### src/rtl/ahb_dbg_bus_arbiter_pkg.sv
// Shared AHB encodings (top_defines.vh set) plus arbiter types and helpers.
// Optional round-robin arbitration is enabled with the AHB_ARB_RR_EN macro.
`ifndef TOP_DEFINES_VH
`define TOP_DEFINES_VH
`define IDLE           2'b00
`define BUSY           2'b01
`define NONSEQ         2'b10
`define SEQ            2'b11
`define AHB_ADDR_WIDTH 32
`define AHB_DATA_WIDTH 32
`define AHB_ARB_M0     1'b0
`define AHB_ARB_M1     1'b1
`endif

package ahb_dbg_bus_arbiter_pkg;

    localparam int AW = `AHB_ADDR_WIDTH;
    localparam int DW = `AHB_DATA_WIDTH;

    localparam logic [0:0] OWN_M0 = `AHB_ARB_M0;
    localparam logic [0:0] OWN_M1 = `AHB_ARB_M1;

    typedef struct packed {
        logic [1:0]    htrans;
        logic [AW-1:0] haddr;
        logic          hwrite;
        logic [2:0]    hsize;
        logic [2:0]    hburst;
        logic [3:0]    hprot;
    } ahb_addr_t;

    // The bus may only change hands between bursts, never inside SEQ/BUSY.
    function automatic logic is_arb_point(input logic [1:0] htrans);
        return (htrans == `IDLE) || (htrans == `NONSEQ);
    endfunction

endpackage

### src/rtl/ahb_dbg_bus_arbiter_if.sv
// Two-master AHB arbiter bundle: per-master request/address/data, shared response and muxed bus.
interface ahb_dbg_bus_arbiter_if;
    import ahb_dbg_bus_arbiter_pkg::*;

    logic          HBUSREQ_M0, HBUSREQ_M1;
    logic          HLOCK_M0,   HLOCK_M1;
    logic [1:0]    HTRANS_M0,  HTRANS_M1;
    logic [AW-1:0] HADDR_M0,   HADDR_M1;
    logic          HWRITE_M0,  HWRITE_M1;
    logic [2:0]    HSIZE_M0,   HSIZE_M1;
    logic [2:0]    HBURST_M0,  HBURST_M1;
    logic [3:0]    HPROT_M0,   HPROT_M1;
    logic [DW-1:0] HWDATA_M0,  HWDATA_M1;
    logic          HGRANT_M0,  HGRANT_M1;

    logic          HREADY;
    logic [1:0]    HRESP;

    logic [1:0]    HTRANS;
    logic [AW-1:0] HADDR;
    logic          HWRITE;
    logic [2:0]    HSIZE;
    logic [2:0]    HBURST;
    logic [3:0]    HPROT;
    logic [DW-1:0] HWDATA;
    logic          HMASTER;
    logic          HMASTLOCK;

    modport slave (
        input  HBUSREQ_M0, HBUSREQ_M1, HLOCK_M0, HLOCK_M1,
               HTRANS_M0, HTRANS_M1, HADDR_M0, HADDR_M1,
               HWRITE_M0, HWRITE_M1, HSIZE_M0, HSIZE_M1,
               HBURST_M0, HBURST_M1, HPROT_M0, HPROT_M1,
               HWDATA_M0, HWDATA_M1, HREADY, HRESP,
        output HGRANT_M0, HGRANT_M1, HTRANS, HADDR, HWRITE, HSIZE,
               HBURST, HPROT, HWDATA, HMASTER, HMASTLOCK
    );

    modport master (
        output HBUSREQ_M0, HBUSREQ_M1, HLOCK_M0, HLOCK_M1,
               HTRANS_M0, HTRANS_M1, HADDR_M0, HADDR_M1,
               HWRITE_M0, HWRITE_M1, HSIZE_M0, HSIZE_M1,
               HBURST_M0, HBURST_M1, HPROT_M0, HPROT_M1,
               HWDATA_M0, HWDATA_M1,
        input  HGRANT_M0, HGRANT_M1, HREADY, HRESP, HMASTER, HMASTLOCK
    );

endinterface

### src/rtl/ahb_arb_hold_timer.sv
// Saturating tenure counter; expired flags the cycle whose count reaches HOLD_MAX.
module ahb_arb_hold_timer #(
    parameter int HOLD_MAX = 16
) (
    input  logic HCLK,
    input  logic HRESETn,
    input  logic clr,
    input  logic inc,
    output logic expired
);
    localparam int CW = $clog2(HOLD_MAX + 1);

    logic [CW-1:0] cnt_q, cnt_nxt;

    assign cnt_nxt = (cnt_q == CW'(HOLD_MAX)) ? cnt_q : cnt_q + 1'b1;
    // Counts the current contended cycle, so tenure under contention is exactly HOLD_MAX cycles.
    assign expired = inc && (cnt_nxt == CW'(HOLD_MAX));

    always_ff @(posedge HCLK or negedge HRESETn) begin
        if (!HRESETn)   cnt_q <= '0;
        else if (clr)   cnt_q <= '0;
        else if (inc)   cnt_q <= cnt_nxt;
    end

endmodule

### src/rtl/ahb_dbg_bus_arbiter.sv
// Two-master AHB arbiter (core M0, debug SBA M1): grant FSM, HMASTER/data-owner tracking, bus muxes.
// Define AHB_ARB_RR_EN for round-robin on contended arbitration points.
module ahb_dbg_bus_arbiter
    import ahb_dbg_bus_arbiter_pkg::*;
#(
    parameter logic DEFAULT_MASTER = `AHB_ARB_M0,
    parameter int   HOLD_MAX       = 16
) (
    input logic                  HCLK,
    input logic                  HRESETn,
    ahb_dbg_bus_arbiter_if.slave bus
);
    logic      own_q, own_d, hmaster_q, downer_q, mastlock_q;
    logic      own_lock, own_req, oth_req, arb_pt, contend_win;
    logic      hold_exp, hold_clr, hold_inc;
    logic      resp_unused;
    ahb_addr_t a_m0, a_m1, a_sel;

    assign a_m0 = '{bus.HTRANS_M0, bus.HADDR_M0, bus.HWRITE_M0, bus.HSIZE_M0, bus.HBURST_M0, bus.HPROT_M0};
    assign a_m1 = '{bus.HTRANS_M1, bus.HADDR_M1, bus.HWRITE_M1, bus.HSIZE_M1, bus.HBURST_M1, bus.HPROT_M1};
    assign a_sel = (hmaster_q == OWN_M1) ? a_m1 : a_m0;

    assign own_lock = (own_q == OWN_M1) ? bus.HLOCK_M1   : bus.HLOCK_M0;
    assign own_req  = (own_q == OWN_M1) ? bus.HBUSREQ_M1 : bus.HBUSREQ_M0;
    assign oth_req  = (own_q == OWN_M1) ? bus.HBUSREQ_M0 : bus.HBUSREQ_M1;
    // Arbitration tracks the transfer currently on the bus, i.e. the address-phase owner's HTRANS.
    assign arb_pt   = bus.HREADY && is_arb_point(a_sel.htrans);

`ifdef AHB_ARB_RR_EN
    logic rr_q;
    always_ff @(posedge HCLK or negedge HRESETn) begin
        if (!HRESETn)                        rr_q <= DEFAULT_MASTER;
        else if (arb_pt && (own_req || oth_req)) rr_q <= own_d;
    end
    assign contend_win = hold_exp ? ~own_q : ~rr_q;
`else
    assign contend_win = hold_exp ? ~own_q : own_q;
`endif

    always_comb begin
        own_d = own_q;
        if (arb_pt && !own_lock) begin
            if (!own_req && oth_req)       own_d = ~own_q;
            else if (!own_req && !oth_req) own_d = DEFAULT_MASTER;
            else if (own_req && oth_req)   own_d = contend_win;
        end
    end

    assign hold_inc = !own_lock && oth_req;
    assign hold_clr = (own_d != own_q) || !oth_req;

    ahb_arb_hold_timer #(.HOLD_MAX(HOLD_MAX)) u_hold (
        .HCLK    (HCLK),
        .HRESETn (HRESETn),
        .clr     (hold_clr),
        .inc     (hold_inc),
        .expired (hold_exp)
    );

    // Grant, address owner and data owner form a one-edge-per-stage pipeline, frozen by HREADY=0.
    always_ff @(posedge HCLK or negedge HRESETn) begin
        if (!HRESETn) begin
            own_q      <= DEFAULT_MASTER;
            hmaster_q  <= DEFAULT_MASTER;
            downer_q   <= DEFAULT_MASTER;
            mastlock_q <= 1'b0;
        end else if (bus.HREADY) begin
            own_q      <= own_d;
            hmaster_q  <= own_q;
            downer_q   <= hmaster_q;
            mastlock_q <= own_lock;
        end
    end

    assign bus.HGRANT_M0 = (own_q == OWN_M0);
    assign bus.HGRANT_M1 = (own_q == OWN_M1);
    assign bus.HTRANS    = a_sel.htrans;
    assign bus.HADDR     = a_sel.haddr;
    assign bus.HWRITE    = a_sel.hwrite;
    assign bus.HSIZE     = a_sel.hsize;
    assign bus.HBURST    = a_sel.hburst;
    assign bus.HPROT     = a_sel.hprot;
    assign bus.HWDATA    = (downer_q == OWN_M1) ? bus.HWDATA_M1 : bus.HWDATA_M0;
    assign bus.HMASTER   = hmaster_q;
    assign bus.HMASTLOCK = mastlock_q;

    // Responses (including two-cycle ERROR) go slave-to-master directly; arbitration ignores them.
    assign resp_unused = ^bus.HRESP;

endmodule

### src/flat_wrapper.sv
// flat-port wrapper written by rule: the top's interface ports become plain ports
module ahb_dbg_bus_arbiter_flat import ahb_dbg_bus_arbiter_pkg::*;
#(
    parameter logic DEFAULT_MASTER = `AHB_ARB_M0,
    parameter int   HOLD_MAX       = 16
)
  (HCLK, HRESETn, bus_HBUSREQ_M0, bus_HBUSREQ_M1, bus_HLOCK_M0, bus_HLOCK_M1, bus_HTRANS_M0, bus_HTRANS_M1, bus_HADDR_M0, bus_HADDR_M1, bus_HWRITE_M0, bus_HWRITE_M1, bus_HSIZE_M0, bus_HSIZE_M1, bus_HBURST_M0, bus_HBURST_M1, bus_HPROT_M0, bus_HPROT_M1, bus_HWDATA_M0, bus_HWDATA_M1, bus_HREADY, bus_HRESP, bus_HGRANT_M0, bus_HGRANT_M1, bus_HTRANS, bus_HADDR, bus_HWRITE, bus_HSIZE, bus_HBURST, bus_HPROT, bus_HWDATA, bus_HMASTER, bus_HMASTLOCK);
  ahb_dbg_bus_arbiter_if bus_i ();
  input logic HCLK;
  input logic HRESETn;
  input wire logic [$bits(bus_i.HBUSREQ_M0)-1:0] bus_HBUSREQ_M0;
  input wire logic [$bits(bus_i.HBUSREQ_M1)-1:0] bus_HBUSREQ_M1;
  input wire logic [$bits(bus_i.HLOCK_M0)-1:0] bus_HLOCK_M0;
  input wire logic [$bits(bus_i.HLOCK_M1)-1:0] bus_HLOCK_M1;
  input wire logic [$bits(bus_i.HTRANS_M0)-1:0] bus_HTRANS_M0;
  input wire logic [$bits(bus_i.HTRANS_M1)-1:0] bus_HTRANS_M1;
  input wire logic [$bits(bus_i.HADDR_M0)-1:0] bus_HADDR_M0;
  input wire logic [$bits(bus_i.HADDR_M1)-1:0] bus_HADDR_M1;
  input wire logic [$bits(bus_i.HWRITE_M0)-1:0] bus_HWRITE_M0;
  input wire logic [$bits(bus_i.HWRITE_M1)-1:0] bus_HWRITE_M1;
  input wire logic [$bits(bus_i.HSIZE_M0)-1:0] bus_HSIZE_M0;
  input wire logic [$bits(bus_i.HSIZE_M1)-1:0] bus_HSIZE_M1;
  input wire logic [$bits(bus_i.HBURST_M0)-1:0] bus_HBURST_M0;
  input wire logic [$bits(bus_i.HBURST_M1)-1:0] bus_HBURST_M1;
  input wire logic [$bits(bus_i.HPROT_M0)-1:0] bus_HPROT_M0;
  input wire logic [$bits(bus_i.HPROT_M1)-1:0] bus_HPROT_M1;
  input wire logic [$bits(bus_i.HWDATA_M0)-1:0] bus_HWDATA_M0;
  input wire logic [$bits(bus_i.HWDATA_M1)-1:0] bus_HWDATA_M1;
  input wire logic [$bits(bus_i.HREADY)-1:0] bus_HREADY;
  input wire logic [$bits(bus_i.HRESP)-1:0] bus_HRESP;
  output wire logic [$bits(bus_i.HGRANT_M0)-1:0] bus_HGRANT_M0;
  output wire logic [$bits(bus_i.HGRANT_M1)-1:0] bus_HGRANT_M1;
  output wire logic [$bits(bus_i.HTRANS)-1:0] bus_HTRANS;
  output wire logic [$bits(bus_i.HADDR)-1:0] bus_HADDR;
  output wire logic [$bits(bus_i.HWRITE)-1:0] bus_HWRITE;
  output wire logic [$bits(bus_i.HSIZE)-1:0] bus_HSIZE;
  output wire logic [$bits(bus_i.HBURST)-1:0] bus_HBURST;
  output wire logic [$bits(bus_i.HPROT)-1:0] bus_HPROT;
  output wire logic [$bits(bus_i.HWDATA)-1:0] bus_HWDATA;
  output wire logic [$bits(bus_i.HMASTER)-1:0] bus_HMASTER;
  output wire logic [$bits(bus_i.HMASTLOCK)-1:0] bus_HMASTLOCK;
  assign bus_i.HBUSREQ_M0 = bus_HBUSREQ_M0;
  assign bus_i.HBUSREQ_M1 = bus_HBUSREQ_M1;
  assign bus_i.HLOCK_M0 = bus_HLOCK_M0;
  assign bus_i.HLOCK_M1 = bus_HLOCK_M1;
  assign bus_i.HTRANS_M0 = bus_HTRANS_M0;
  assign bus_i.HTRANS_M1 = bus_HTRANS_M1;
  assign bus_i.HADDR_M0 = bus_HADDR_M0;
  assign bus_i.HADDR_M1 = bus_HADDR_M1;
  assign bus_i.HWRITE_M0 = bus_HWRITE_M0;
  assign bus_i.HWRITE_M1 = bus_HWRITE_M1;
  assign bus_i.HSIZE_M0 = bus_HSIZE_M0;
  assign bus_i.HSIZE_M1 = bus_HSIZE_M1;
  assign bus_i.HBURST_M0 = bus_HBURST_M0;
  assign bus_i.HBURST_M1 = bus_HBURST_M1;
  assign bus_i.HPROT_M0 = bus_HPROT_M0;
  assign bus_i.HPROT_M1 = bus_HPROT_M1;
  assign bus_i.HWDATA_M0 = bus_HWDATA_M0;
  assign bus_i.HWDATA_M1 = bus_HWDATA_M1;
  assign bus_i.HREADY = bus_HREADY;
  assign bus_i.HRESP = bus_HRESP;
  assign bus_HGRANT_M0 = bus_i.HGRANT_M0;
  assign bus_HGRANT_M1 = bus_i.HGRANT_M1;
  assign bus_HTRANS = bus_i.HTRANS;
  assign bus_HADDR = bus_i.HADDR;
  assign bus_HWRITE = bus_i.HWRITE;
  assign bus_HSIZE = bus_i.HSIZE;
  assign bus_HBURST = bus_i.HBURST;
  assign bus_HPROT = bus_i.HPROT;
  assign bus_HWDATA = bus_i.HWDATA;
  assign bus_HMASTER = bus_i.HMASTER;
  assign bus_HMASTLOCK = bus_i.HMASTLOCK;
  ahb_dbg_bus_arbiter #(.DEFAULT_MASTER(DEFAULT_MASTER), .HOLD_MAX(HOLD_MAX)) u_core (.HCLK(HCLK), .HRESETn(HRESETn), .bus(bus_i));
endmodule
### config.mk
export PLATFORM = ihp-sg13g2
export DESIGN_NAME = ahb_dbg_bus_arbiter_flat
export DESIGN_NICKNAME = d
export VERILOG_FILES = /design/src/rtl/ahb_dbg_bus_arbiter_pkg.sv /design/src/rtl/ahb_dbg_bus_arbiter_if.sv /design/src/rtl/ahb_arb_hold_timer.sv /design/src/rtl/ahb_dbg_bus_arbiter.sv /design/src/flat_wrapper.sv
export SDC_FILE = /design/constraint.sdc
export NUM_CORES = 1
export LEC_CHECK = 0
export BUFFER_PORTS_ARGS = -buffer_cell sg13g2_buf_4
export CAP_MARGIN = 20
export CORE_MARGIN = 25
export CORE_UTILIZATION = 32
export DETAILED_ROUTE_END_ITERATION = 6
export MAX_ROUTING_LAYER = Metal4
export PLACE_DENSITY = 0.85
export SLEW_MARGIN = 20
export SYNTH_ARGS = -nofsm -noshare
export SYNTH_HDL_FRONTEND = slang
export SYNTH_SLANG_ARGS = --single-unit
### constraint.sdc
create_clock -name HCLK -period 1.1 [get_ports HCLK]
set_input_delay 0.165 -clock HCLK [delete_from_list [all_inputs] [get_ports HCLK]]
set_output_delay 0.165 -clock HCLK [all_outputs]
set_load 0.01 [all_outputs]
# == Word-level counts from Yosys, hierarchy flattened ==
# Index checks and enable logic that the tools add are counted.
# totals
regBits,9
input_bits,163
output_inout_bits,81
wordCells,38
# classes
addsub,1
eq_ne,4
muxes,13
bitwise,1
n_reduce_logical,14
# op_table
operator,count
45-bit 2-to-1 mux,1
32-bit 2-to-1 mux,1
5-bit 2-to-1 mux,3
5-bit == test (second input constant),2
1-bit 2-to-1 mux,8
1-bit logical AND,7
5-bit by 1-bit adder with 5-bit output (second input constant),1
1-bit zero test,3
2-bit == test (second input constant),1
2-bit zero test,1
1-bit logical OR,2
2-bit nonzero test,1
1-bit != test,1
1-bit NOT,1

# == Logic depth before layout (Yosys ltp) ==
# Gate-level depths: netlist of run 1.
# depth
depth_word,12
mapped_depth,5
depth_no_buf,5

# == Cells and area by module ==
# Synthesis of run 1 repeated with hierarchy kept, for this count alone.
# hier_totals
hier_cells,138
area_unflattened_um2,2378.6
# by_module_without_submodules
mod,n_inst,cells_per_inst,area_each_um2,seq_area_each_um2
ahb_dbg_bus_arbiter,1,110,1908.7,196.0
ahb_arb_hold_timer,1,28,469.9,244.9

# == Worst setup path before layout of run 1 ==
# Ideal clock, no wire load.
# synth_path
kind,register to register
from,reg u_core.own_q (netlist: u_core.bus.HGRANT_M1)
to,reg u_core.u_hold.cnt_q[4]
setup_ps,119
arrival_time_ps,837
required_time_ps,981
path_slack_ps,143
stages_incl_launch_ff,6
path_buffers,0
period_less_slack_ps,957
path_cell_list,dfrbpq_1 mux2_2 nor3_2 nand2_1 xnor2_1 nor2_2
# synth_via
elab_chain_len,12
elab_cells_between_ends,22
cone_classes,eq/ne: 1; mux: 9; bitwise: 1; reduce/logical: 11
# synth_rtl
element,line,rtl
from (decl),ahb_dbg_bus_arbiter.sv:13,"logic own_q, own_d, hmaster_q, downer_q, mastlock_q;"
from (signal assigned),ahb_dbg_bus_arbiter.sv:68,own_q <= own_d;
1-bit 2-to-1 mux,ahb_dbg_bus_arbiter.sv:23,assign own_lock = (own_q == OWN_M1) ? bus.HLOCK_M1 : bus.HLOCK_M0;
1-bit zero test,"ahb_dbg_bus_arbiter.sv:42, ahb_dbg_bus_arbiter.sv:49",
1-bit logical AND,ahb_dbg_bus_arbiter.sv:49,assign hold_inc = !own_lock && oth_req;
1-bit logical AND,ahb_arb_hold_timer.sv:17,assign expired = inc && (cnt_nxt == CW'(HOLD_MAX));
1-bit 2-to-1 mux,ahb_dbg_bus_arbiter.sv:37,assign contend_win = hold_exp ? ~own_q : own_q;
1-bit 2-to-1 mux,ahb_dbg_bus_arbiter.sv:45,else if (own_req && oth_req) own_d = contend_win;
1-bit 2-to-1 mux,ahb_dbg_bus_arbiter.sv:44,else if (!own_req && !oth_req) own_d = DEFAULT_MASTER;
1-bit 2-to-1 mux,ahb_dbg_bus_arbiter.sv:43,if (!own_req && oth_req) own_d = ~own_q;
1-bit 2-to-1 mux,ahb_dbg_bus_arbiter.sv:42,if (arb_pt && !own_lock) begin
1-bit != test,ahb_dbg_bus_arbiter.sv:50,assign hold_clr = (own_d != own_q) || !oth_req;
1-bit logical OR,ahb_dbg_bus_arbiter.sv:50,
5-bit 2-to-1 mux or 2-bit nonzero test (tied branches),n/a,
to (signal assigned),ahb_arb_hold_timer.sv:22,else if (inc) cnt_q <= cnt_nxt;
to (decl),ahb_arb_hold_timer.sv:13,"logic [CW-1:0] cnt_q, cnt_nxt;"
# Several ways; a longest one is shown, not always the timed one.
# A chain may end at the register's enable or synchronous reset.

# == Worst setup path in the final report of run 1 ==
# layout_path
from,reg u_core.hmaster_q (netlist: u_core.bus.HMASTER)
to,out bus_HADDR[19]
# layout_via
elab_chain_len,1
# layout_rtl
element,line,rtl
from (decl),ahb_dbg_bus_arbiter.sv:13,
from (signal assigned),ahb_dbg_bus_arbiter.sv:69,hmaster_q <= own_q;
45-bit 2-to-1 mux,ahb_dbg_bus_arbiter.sv:21,assign a_sel = (hmaster_q == OWN_M1) ? a_m1 : a_m0;
to (decl),flat_wrapper.sv:34,output wire logic [$bits(bus_i.HADDR)-1:0] bus_HADDR;
# Every way passes these cells.

==> summary.txt, run 1 <==
Outcome
  • Status: finished, final reports clean

Routing
  • Drt total wl: 16.50 mm
  • ANT nets after route: 0
  • 1st-pass router iterations: 4
  • Routed len/inst: 41.99 µm
  • Vias per std cell: 5.193
  • DR iter-0 viols: 145
  • DRC: 0
  • Via count: 2041

Layout
  • ANT cells: 0
  • FILL cells: 268
  • Nets@finish: 557
  • Syn-to-layout area delta: 151.2%
  • Share of layout cells above drive strength 1: 67.68%
  • Post-layout util: 84.70%
  • Post-route cell area: 0.006086 mm²

Floorplan
  • IO Pins: 244
  • # Taps: 0
  • Die height: 137 µm
  • Row count: 22
  • Core area: 0.007185 mm²
  • Full die area: 0.01877 mm²
  • Initial Utilization: 33.71%
  • Die W: 137 µm

GRT
  • Largest net degree at the start of global routing: 9
  • Vias in the first global route: 2090
  • Global Route Usage Sum: 15.93%
  • Global-route wire length before repair: 22.08 mm
  • Gr ovfl total: 0
  • Initial antenna violation count: 0

Pwr
  • Clock power share: 10.4%
  • Maximum VDD drop: 4.486 mV
  • Comb pwr share: 59.9%
  • Pint: 1.249 mW
  • Share of total power in sequential cells: 29.8%
  • Sw power: 411.5 µW
  • Leakage: 148.1 nW
  • Switch share: 24.78%
  • PwrDens: 272.9 mW/mm²
  • Tot Pwr: 1.661 mW

Yosys
  • Main synth FF type: dfrbpq_1
  • Unique masters post-synth: 25
  • Cell taking the most area after synthesis: mux2_1
  • Synthesized area: 0.002422 mm²
  • Number of synthesized register bits: 9
  • Syn_area_per_cell: 17.06 µm²
  • Ranking of synthesized cells by area: mux2_1 60%, dfrbpq_1 18%, buf_2 3.0%
  • Synth top cells by count: 80 x mux2_1, 9 x dfrbpq_1, 8 x buf_2, 7 x nand2_1, 5 x nor2_1
  • Syn Nets: 305
  • Synth top area share: 59.93%
  • Sequential-to-total area share from yosys stat: 18.20%
  • Most frequent cell after synthesis: mux2_1
  • Mapped Cells: 142
  • Ys Warns: 1

Clock network
  • Clk sinks: 9
  • Num CTS Buffers: 3
  • CTS clock-pin slew for the worst setup and hold paths: 40 ps
  • CTS tree: done
  • Post-CTS Setup Bufs: 0
  • Clock root cell: buf_4
  • Clock tree buffer depth: 2
  • H-tree depth: 1
  • Clock Latency Late Sink: 160 ps

Placement
  • Hpwl dp: 15.69 mm
  • Pre-CTS setup slack: 85.04 ps
  • DP Area: 0.005991 mm²
  • RePlAce Congestion: 0.8674
  • Port buffer count: 241

Timing
  • RSZ-0062 raised after global routing: no
  • Max Transition Viols Final: 0
  • Final Cycle Share: 95.46%
  • Final TNS setup: 0 ps
  • Setup ws final: 49.99 ps
  • Final Skew: 2.197 ps
  • Final-report hold violation count: 0
  • Max-fanout violation count: 0
  • Peak Freq: 0.9524 GHz
  • Worst-margin pin slew: 227.5 ps
  • Slew HR: 90.93%
  • Final setup viols: 0
  • Minimum clock period after layout: 1050 ps

Setup path
  • CP max-delay cell: dfrbpq_2
  • CP Max Fanout: 8
  • Worst-path cell chain: buf_8 -> buf_2 -> mux2_1 -> buf_4
  • Largest stage delay, worst path: 220 ps
  • Worst setup EP type: output pin
  • CP Class: flop to output pin
  • Critical Path Start Type: flop
  • Critical path required time: 940 ps
  • Critical path arrival: 890 ps

Hold path
  • Worst hold path type: input pin to async pin

Flow run
  • Max cap viols: 0
per-layer routing:
metal	routed length (µm)	global-route usage (%)	up-vias
Metal2	8256	27.05	969
Metal3	7763	19.36	44
Metal4	484	0.4013	0
Metal1	-	-	1028
Metal5	0	-	-
state kept, by name, summed over array words and instances (netlist names):
name	cells
u_core.bus.HMASTLOCK	1
u_core.bus.HGRANT_M1	1
u_core.u_hold.cnt_q	5
u_core.bus.HMASTER	1
u_core.downer_q	1
final timing paths:
path / from / cells after the start / slack, ps / end
setup / recovery: u_core.bus.HMASTER$_DFFE_PN0P_ / 4 / 50 / bus_HADDR[19]
hold / removal: HRESETn / 1 / 170 / u_core.bus.HMASTLOCK$_DFFE_PN0P_
setup reg to reg: u_core.bus.HGRANT_M1$_DFFE_PN0P_ / 5 / 70 / u_core.u_hold.cnt_q[3]$_DFFE_PN0P_
hold reg to reg: u_core.bus.HMASTLOCK$_DFFE_PN0P_ / 2 / 300 / u_core.bus.HMASTLOCK$_DFFE_PN0P_
max in group asynchronous: HRESETn / 2 / 640 / u_core.bus.HGRANT_M1$_DFFE_PN0P_
min in group HCLK: bus_HREADY / 2 / 170 / u_core.bus.HMASTLOCK$_DFFE_PN0P_
area by class of cell:
class	instances	area (µm²)	share of cell area (%)
inverter	4	23.59	0.3876
timing repair buffer	256	3690	60.64
multi-input combinational	120	1878	30.86
sequential	9	444.5	7.305
clock inverter	1	5.443	0.08945
clock buffer	3	43.55	0.7156
cell families (layout without fill, tap and decap cells):
family                 after synthesis  after routing  share of synthesized area (%)
buffers and inverters               13            264                          4.270
AND/OR/NAND/NOR                     26             26                          10.71
AO/OA/AOI/OAI                        9              9                          3.669
flip-flops                           9              9                          18.20
multiplexers                        81             81                          60.75
XOR/XNOR                             4              4                          2.397
metrics by stage:
| step | cells | hold slack (ps) |
|---|---|---|
| after CTS | 393 | 162.8 |
| final | 393 | 166.1 |
| after floorplan | 142 | 236.9 |
| after detailed placement | 389 | 290.8 |
| after global placement | 389 | 296.2 |
| after global routing | 393 | 164.7 |
what timing repair did:
item,in CTS,in global routing
setup endpoints to repair,34,28
hold buffers,0,0
resized for setup,7,4
power groups by stage:
| stage | clock, mW | combinational, mW | sequential [mW] |
|---|---|---|---|
| finish | 0.172 | 0.994 | 0.494 |
| global placement | 0 | 0.968 | 0.496 |
| detailed placement | 0 | 0.983 | 0.496 |
| floorplan | 0 | 0.315 | 0.491 |
| global route | 0.190 | 1.05 | 0.497 |
| CTS | 0.177 | 0.994 | 0.493 |
critical path, delay by kind of cell (launching register included):
family | cells | cell delay, ps
buffers and inverters | 3 | 310
flip-flops | 1 | 220
multiplexers | 1 | 190
cells in the final DEF (no fill, tap or decap), drive strengths merged:
cell / count
buf: 259
mux2: 81
dfrbpq: 9
nand2: 7
nor2: 6
inv: 5
a21oi: 5
nor3: 4
o21ai: 3
xnor2: 3
and2: 2
nand2b: 2
nor4: 2
or2: 1
nand3b: 1
a22oi: 1
xor2: 1
or3: 1
(Power assumes the default switching activity.)
==> inputs of run 2 (changes only) <==
--- a/config.mk
+++ b/config.mk
@@ -11,8 +11,8 @@
 export CORE_UTILIZATION = 32
 export DETAILED_ROUTE_END_ITERATION = 6
 export MAX_ROUTING_LAYER = Metal4
-export PLACE_DENSITY = 0.85
-export SLEW_MARGIN = 20
+export PLACE_DENSITY = 0.86
 export SYNTH_ARGS = -nofsm -noshare
 export SYNTH_HDL_FRONTEND = slang
+export SYNTH_HIERARCHICAL = 1
 export SYNTH_SLANG_ARGS = --single-unit
==> summary.txt, run 2 <==
Yosys
  • Sequential-to-total area share from yosys stat: 18.54%
  • Cell taking the most area after synthesis: mux2_1
  • Mapped Cells: 138
  • Syn_area_per_cell: 17.24 µm²
  • Most frequent cell after synthesis: mux2_1
  • Xor/xnor share of the synthesized area: 1.831%
  • Simple-Gate Fraction of Synth Area: 9.077%
  • Post-synthesis compound-gate area fraction: 4.116%
  • Synth top area share: 61.02%
  • Largest family of logic cells by synthesized area: multiplexers
  • Ys Warns: 5
  • Syn Nets: 301
  • Synth top cells by count: 80 x mux2_1, 9 x dfrbpq_1, 8 x buf_2, 4 x a21oi_1, 4 x inv_1
  • Mux contribution to synthesized area: 61.86%
  • Synthesized area: 0.002379 mm²
  • Unique masters post-synth: 24
  • Number of synthesized register bits: 9
  • Main synth FF type: dfrbpq_1
  • Ranking of synthesized cells by area: mux2_1 61%, dfrbpq_1 19%, buf_2 3.1%

Routing
  • Drt total wl: 15.85 mm
  • DR iter-0 viols: 94
  • DRC: 0
  • Routed len/inst: 39.23 µm
  • Vias per std cell: 4.928
  • 1st-pass router iterations: 4
  • Via count: 1991
  • ANT nets after route: 0

Layout
  • Top reg by flops: u_core/u_hold/cnt_q
  • FILL cells: 240
  • Post-layout util: 87.23%
  • Share of layout cells above drive strength 1: 66.09%
  • Nets@finish: 568
  • Post-route cell area: 0.006198 mm²
  • Register area: 450.0 µm²
  • Area of the multi-input gates: 0.001840 mm²
  • Largest register FFs: 5
  • ANT cells: 0
  • Most frequent cells in the layout: 247 x buf_4, 80 x mux2_1, 16 x buf_1, 7 x buf_2
  • Commonest non-fill, non-tap cell in the layout: buf_4
  • Syn-to-layout area delta: 160.6%

Pwr
  • Tot Pwr: 4.306 mW
  • Maximum VDD drop: 4.405 mV
  • PwrDens: 694.7 mW/mm²
  • Leakage: 144.2 nW

Placement
  • RePlAce Congestion: 0.8686
  • DP Area: 0.006053 mm²
  • Port buffer count: 241
  • Hpwl dp: 14.89 mm

Setup path
  • CP Max Fanout: 5
  • Reg2reg end: u_core/u_hold/cnt_q[1]$_DFFE_PN0P_
  • CP max-delay cell: or3_2
  • Crit path max-delay family: simple AND/OR/NAND/NOR gates
  • Worst-path cell chain: nand2b_1 -> or3_2 -> a21oi_2 -> nor2b_1 -> or4_1 -> a22oi_1 -> buf_2 -> nor2_1
  • Critical path required time: 1150 ps
  • Largest stage delay, worst path: 200 ps
  • Critical Path Start Type: flop
  • CP Class: flop to flop
  • R2R cell count: 8
  • R2r setup slk: -70 ps
  • Worst path buffer plus inverter count: 1
  • Critical path arrival: 1220 ps
  • Worst setup EP type: flop
  • Reg-to-Reg Start: u_core/u_hold/cnt_q[3]$_DFFE_PN0P_
  • CP startpoint: u_core/u_hold/cnt_q[3]$_DFFE_PN0P_

Clock network
  • Clock root cell: buf_4
  • H-tree depth: 1
  • CTS tree: done
  • Clock tree buffer depth: 2
  • Clock Latency Late Sink: 170 ps
  • Hold_buf cts: 0
  • Clk sinks: 9
  • CTS clock-pin slew for the worst setup and hold paths: 40 ps
  • Num CTS Buffers: 3

Flow run
  • Max cap viols: 0

Timing
  • Slew HR: 91.43%
  • Final Cycle Share: 106.5%
  • Max-fanout violation count: 0
  • RSZ-0062 raised after global routing: yes
  • Final-report hold violation count: 0
  • Worst-margin pin slew: 214.9 ps
  • Setup ws final: -71.41 ps
  • Worst hold margin: 169.4 ps
  • Max Transition Viols Final: 0
  • Peak Freq: 0.8537 GHz
  • Final setup viols: 6
  • Minimum clock period after layout: 1171 ps
  • Final TNS setup: -373.1 ps
  • Final Skew: 0.7667 ps

GRT
  • Gr ovfl total: 0
  • Global-route wire length before repair: 20.95 mm
  • Initial antenna violation count: 0
  • Global Route Usage Sum: 15.77%
  • Largest net degree at the start of global routing: 9
  • Vias in the first global route: 2235

Floorplan
  • IO Pins: 244
  • Die height: 136.2 µm
  • Die W: 136.2 µm
  • Initial Utilization: 33.48%
  • # Taps: 0
  • Row count: 22
  • Core area: 0.007105 mm²
  • Full die area: 0.01855 mm²

Hold path
  • Worst hold path type: input pin to async pin

Outcome
  • Status: finished with violations
  • Failing checks: setup timing
==> run 2: cell types whose count changed after synthesis, sizes merged, moves of 3 or more <==
| cell | delta |
|---|---|
| xnor2 | -3 |
| nor2 | -3 |
| nor3 | -3 |
| nand2 | -5 |
==> run 2: stage by stage <==
stage	std cells	setup slack [ps]
after floorplan	138	-98.42
after global routing	404	-129.7
after detailed placement	398	-69.18
after CTS	404	-52.93
after global placement	398	-41.29
final	404	-71.41
==> run 2: report_power, final <==
part	switching, mW	internal (mW)
clock network	0.0715	0.103
registers	0.0554	0.568
logic	1.26	2.24
==> run 2: repair_timing <==
action / CTS / global route
resized for setup: 7 / 11
setup buffers: 2 / 1
pin swaps: 2 / 4
endpoints found under the setup margin: 58 / 34
==> run 2: worst max path at each step <==
stage                                               endpoint  depth (start not counted)  slack (ps)
after floorplan           u_core/u_hold/cnt_q[0]$_DFFE_PN0P_                          8        -100
final                     u_core/u_hold/cnt_q[1]$_DFFE_PN0P_                          8         -70
after detailed placement  u_core/u_hold/cnt_q[0]$_DFFE_PN0P_                         10         -70
after global placement    u_core/u_hold/cnt_q[0]$_DFFE_PN0P_                         10         -40
after CTS                 u_core/u_hold/cnt_q[1]$_DFFE_PN0P_                          8         -50
after global routing      u_core/u_hold/cnt_q[1]$_DFFE_PN0P_                          8        -130
==> run 2: layer usage <==
metal   up-vias  routed length [µm]  track usage [%]
Metal1     1050                   -                -
Metal2      905                6413            22.47
Metal3       36                9234            22.51
Metal4        0                 202           0.3294
Metal5        -                   0                -
==> run 2: kinds of logic after synthesis <==
family / count (synthesis)
xor+xnor: 3
compound gates: 10
flops: 9
buf+inv: 13
simple gates: 22
mux: 81
==> run 2: area by class of cell <==
class | count | share of cell area (%)
Clock buffer | 3 | 0.7026
Clock inverter | 1 | 0.08782
Inverter | 4 | 0.3513
Multi-Input combinational cell | 116 | 29.68
Sequential cell | 9 | 7.260
Timing Repair Buffer | 271 | 61.91
==> run 2: worst reg2reg max path, stage by stage, from the launching register on <==
cell	delay, ps
dfrbpq_2	190
nand2b_1	100
or3_2	200
a21oi_2	90
nor2b_1	50
or4_1	180
a22oi_1	80
buf_2	120
nor2_1	50
==> inputs of run 3 (changes only) <==
--- a/config.mk
+++ b/config.mk
@@ -9,10 +9,13 @@
 export CAP_MARGIN = 20
 export CORE_MARGIN = 25
 export CORE_UTILIZATION = 32
+export CTS_BUF_LIST = sg13g2_buf_8
 export DETAILED_ROUTE_END_ITERATION = 6
+export GPL_TIMING_DRIVEN = 0
 export MAX_ROUTING_LAYER = Metal4
 export PLACE_DENSITY = 0.86
 export SYNTH_ARGS = -nofsm -noshare
 export SYNTH_HDL_FRONTEND = slang
 export SYNTH_HIERARCHICAL = 1
 export SYNTH_SLANG_ARGS = --single-unit
+export TNS_END_PERCENT = 50
==> summary.txt, run 3 (synthesized netlist as in run 2, its figures left out) <==
Outcome
  • Status: finished with violations
  • Failing checks: setup timing

Timing
  • Setup ws final: -176.2 ps
  • Final-report hold violation count: 0
  • Final setup viols: 6
  • Minimum clock period after layout: 1276 ps
  • Max-fanout violation count: 0
  • RSZ-0062 raised after global routing: yes
  • Worst-margin pin slew: 239.0 ps
  • Final Skew: 0.3740 ps
  • Slew HR: 90.47%
  • Worst hold margin: 215.2 ps
  • Final Cycle Share: 116.0%
  • Max Transition Viols Final: 0
  • Final TNS setup: -905.4 ps
  • Peak Freq: 0.7836 GHz

Floorplan
  • Row count: 22
  • IO Pins: 244
  • # Taps: 0
  • Initial Utilization: 33.48%
  • Core area: 0.007105 mm²
  • Die height: 136.2 µm
  • Die W: 136.2 µm
  • Full die area: 0.01855 mm²

Layout
  • Largest register FFs: 5
  • Layout Cells excl Fill: 411
  • ANT cells: 0
  • Syn-to-layout area delta: 165.1%
  • Most frequent cells in the layout: 243 x buf_4, 80 x mux2_1, 19 x buf_1, 10 x buf_8, 9 x buf_2
  • Nets@finish: 575
  • Top reg by flops: u_core/u_hold/cnt_q
  • FILL cells: 216
  • Commonest non-fill, non-tap cell in the layout: buf_4
  • Share of layout cells above drive strength 1: 66.67%

Flow run
  • Max cap viols: 0

GRT
  • Vias in the first global route: 2212
  • Initial antenna violation count: 0
  • Global-route wire length before repair: 21.40 mm
  • Largest net degree at the start of global routing: 9
  • Gr ovfl total: 0
  • Global Route Usage Sum: 15.99%

Clock network
  • Clk sinks: 9
  • Clock tree buffer depth: 2
  • H-tree depth: 1
  • CTS clock-pin slew for the worst setup and hold paths: 20 ps
  • Clock Latency Late Sink: 120 ps
  • Clock root cell: buf_8
  • CTS tree: done
  • Num CTS Buffers: 3

Pwr
  • Leakage: 142.4 nW
  • Maximum VDD drop: 12.16 mV
  • Tot Pwr: 4.555 mW
  • PwrDens: 722.4 mW/mm²

Routing
  • ANT nets after route: 0
  • Drt total wl: 16.44 mm
  • DR iter-0 viols: 124
  • DRC: 0
  • Vias per std cell: 4.951
  • Routed len/inst: 40.00 µm
  • Via count: 2035
  • 1st-pass router iterations: 4

Hold path
  • Worst hold path type: input pin to async pin

Placement
  • Port buffer count: 241
  • Hpwl dp: 14.82 mm
  • Pre-CTS setup slack: -329.0 ps
  • RePlAce Congestion: 0.8957
  • Dpl cells: 388

Setup path
  • Critical Path Start Type: flop
  • Worst setup EP type: flop
  • CP Max Fanout: 7
  • CP Class: flop to flop
  • Critical path arrival: 1280 ps
  • Critical path required time: 1100 ps
==> run 3: cell count changes in the layout (fill, tap and decap cells not counted) <==
cell | previous run | this run
buf_16 | 1 | 0
inv_2 | 0 | 1
buf_2 | 7 | 9
buf_8 | 3 | 10
buf_1 | 16 | 19
dfrbpq_1 | 4 | 2
dfrbpq_2 | 5 | 7
buf_4 | 247 | 243
inv_1 | 5 | 4
==> run 3: final cells by class <==
class	instances	area [µm²]	area share (%)
timing repair buffer	270	3834	60.81
multi-input combinational	116	1840	29.18
sequential	9	453.6	7.194
buffer	8	78.02	1.237
clock buffer	3	70.76	1.122
inverter	4	23.59	0.3741
clock inverter	1	5.443	0.08633
==> run 3: what timing repair did <==
action	in CTS	in global routing
pin swaps	4	4
hold buffers	0	0
setup buffers	19	2
gates resized for setup	25	8
endpoints found under the setup margin	72	38
==> run 3: metal layers <==
metal | global-route usage [%] | part of all wire [%] | wire (µm)
Metal3 | 22.10 | 56 | 9279
Metal4 | 0 | 1.2 | 204
Metal2 | 24.04 | 42 | 6956
Metal5 | - | 0 | 0
==> run 3: worst max-delay path: stages, from the launching register on <==
cell and delay, ps:
dfrbpq_2 230, nand4_1 150, or2_1 160, a21oi_2 90, nor2b_1 60, or4_1 180
a22oi_1 130, buf_2 130, a21oi_1 30
==> run 3: final timing paths <==
path	startpoint	end	slack (ps)	cells after the start
min in group HCLK	bus_HREADY	u_core/downer_q$_DFFE_PN0P_	260	2
setup / recovery	u_core/u_hold/cnt_q[0]$_DFFE_PN0P_	u_core/u_hold/cnt_q[0]$_DFFE_PN0P_	-180	8
max in group asynchronous	HRESETn	u_core/bus.HGRANT_M1$_DFFE_PN0P_	590	2
setup reg to reg	u_core/u_hold/cnt_q[0]$_DFFE_PN0P_	u_core/u_hold/cnt_q[0]$_DFFE_PN0P_	-180	8
hold reg to reg	u_core/u_hold/cnt_q[4]$_DFFE_PN0P_	u_core/u_hold/cnt_q[4]$_DFFE_PN0P_	320	2
hold / removal	HRESETn	u_core/u_hold/cnt_q[4]$_DFFE_PN0P_	220	1
==> run 3: power breakdown <==
part / internal, mW / total, mW / switching [mW]
clock network: 0.203 / 0.289 / 0.0861
registers: 0.572 / 0.632 / 0.0600
logic: 2.32 / 3.63 / 1.32
==> run 3: stage by stage <==
step	cell area, µm²	util [%]
final	6305	88.74
after global routing	6305	88.74
after CTS	6251	87.97
after detailed placement	5949	83.73
after global placement	5884	82.81
after floorplan	2386	-
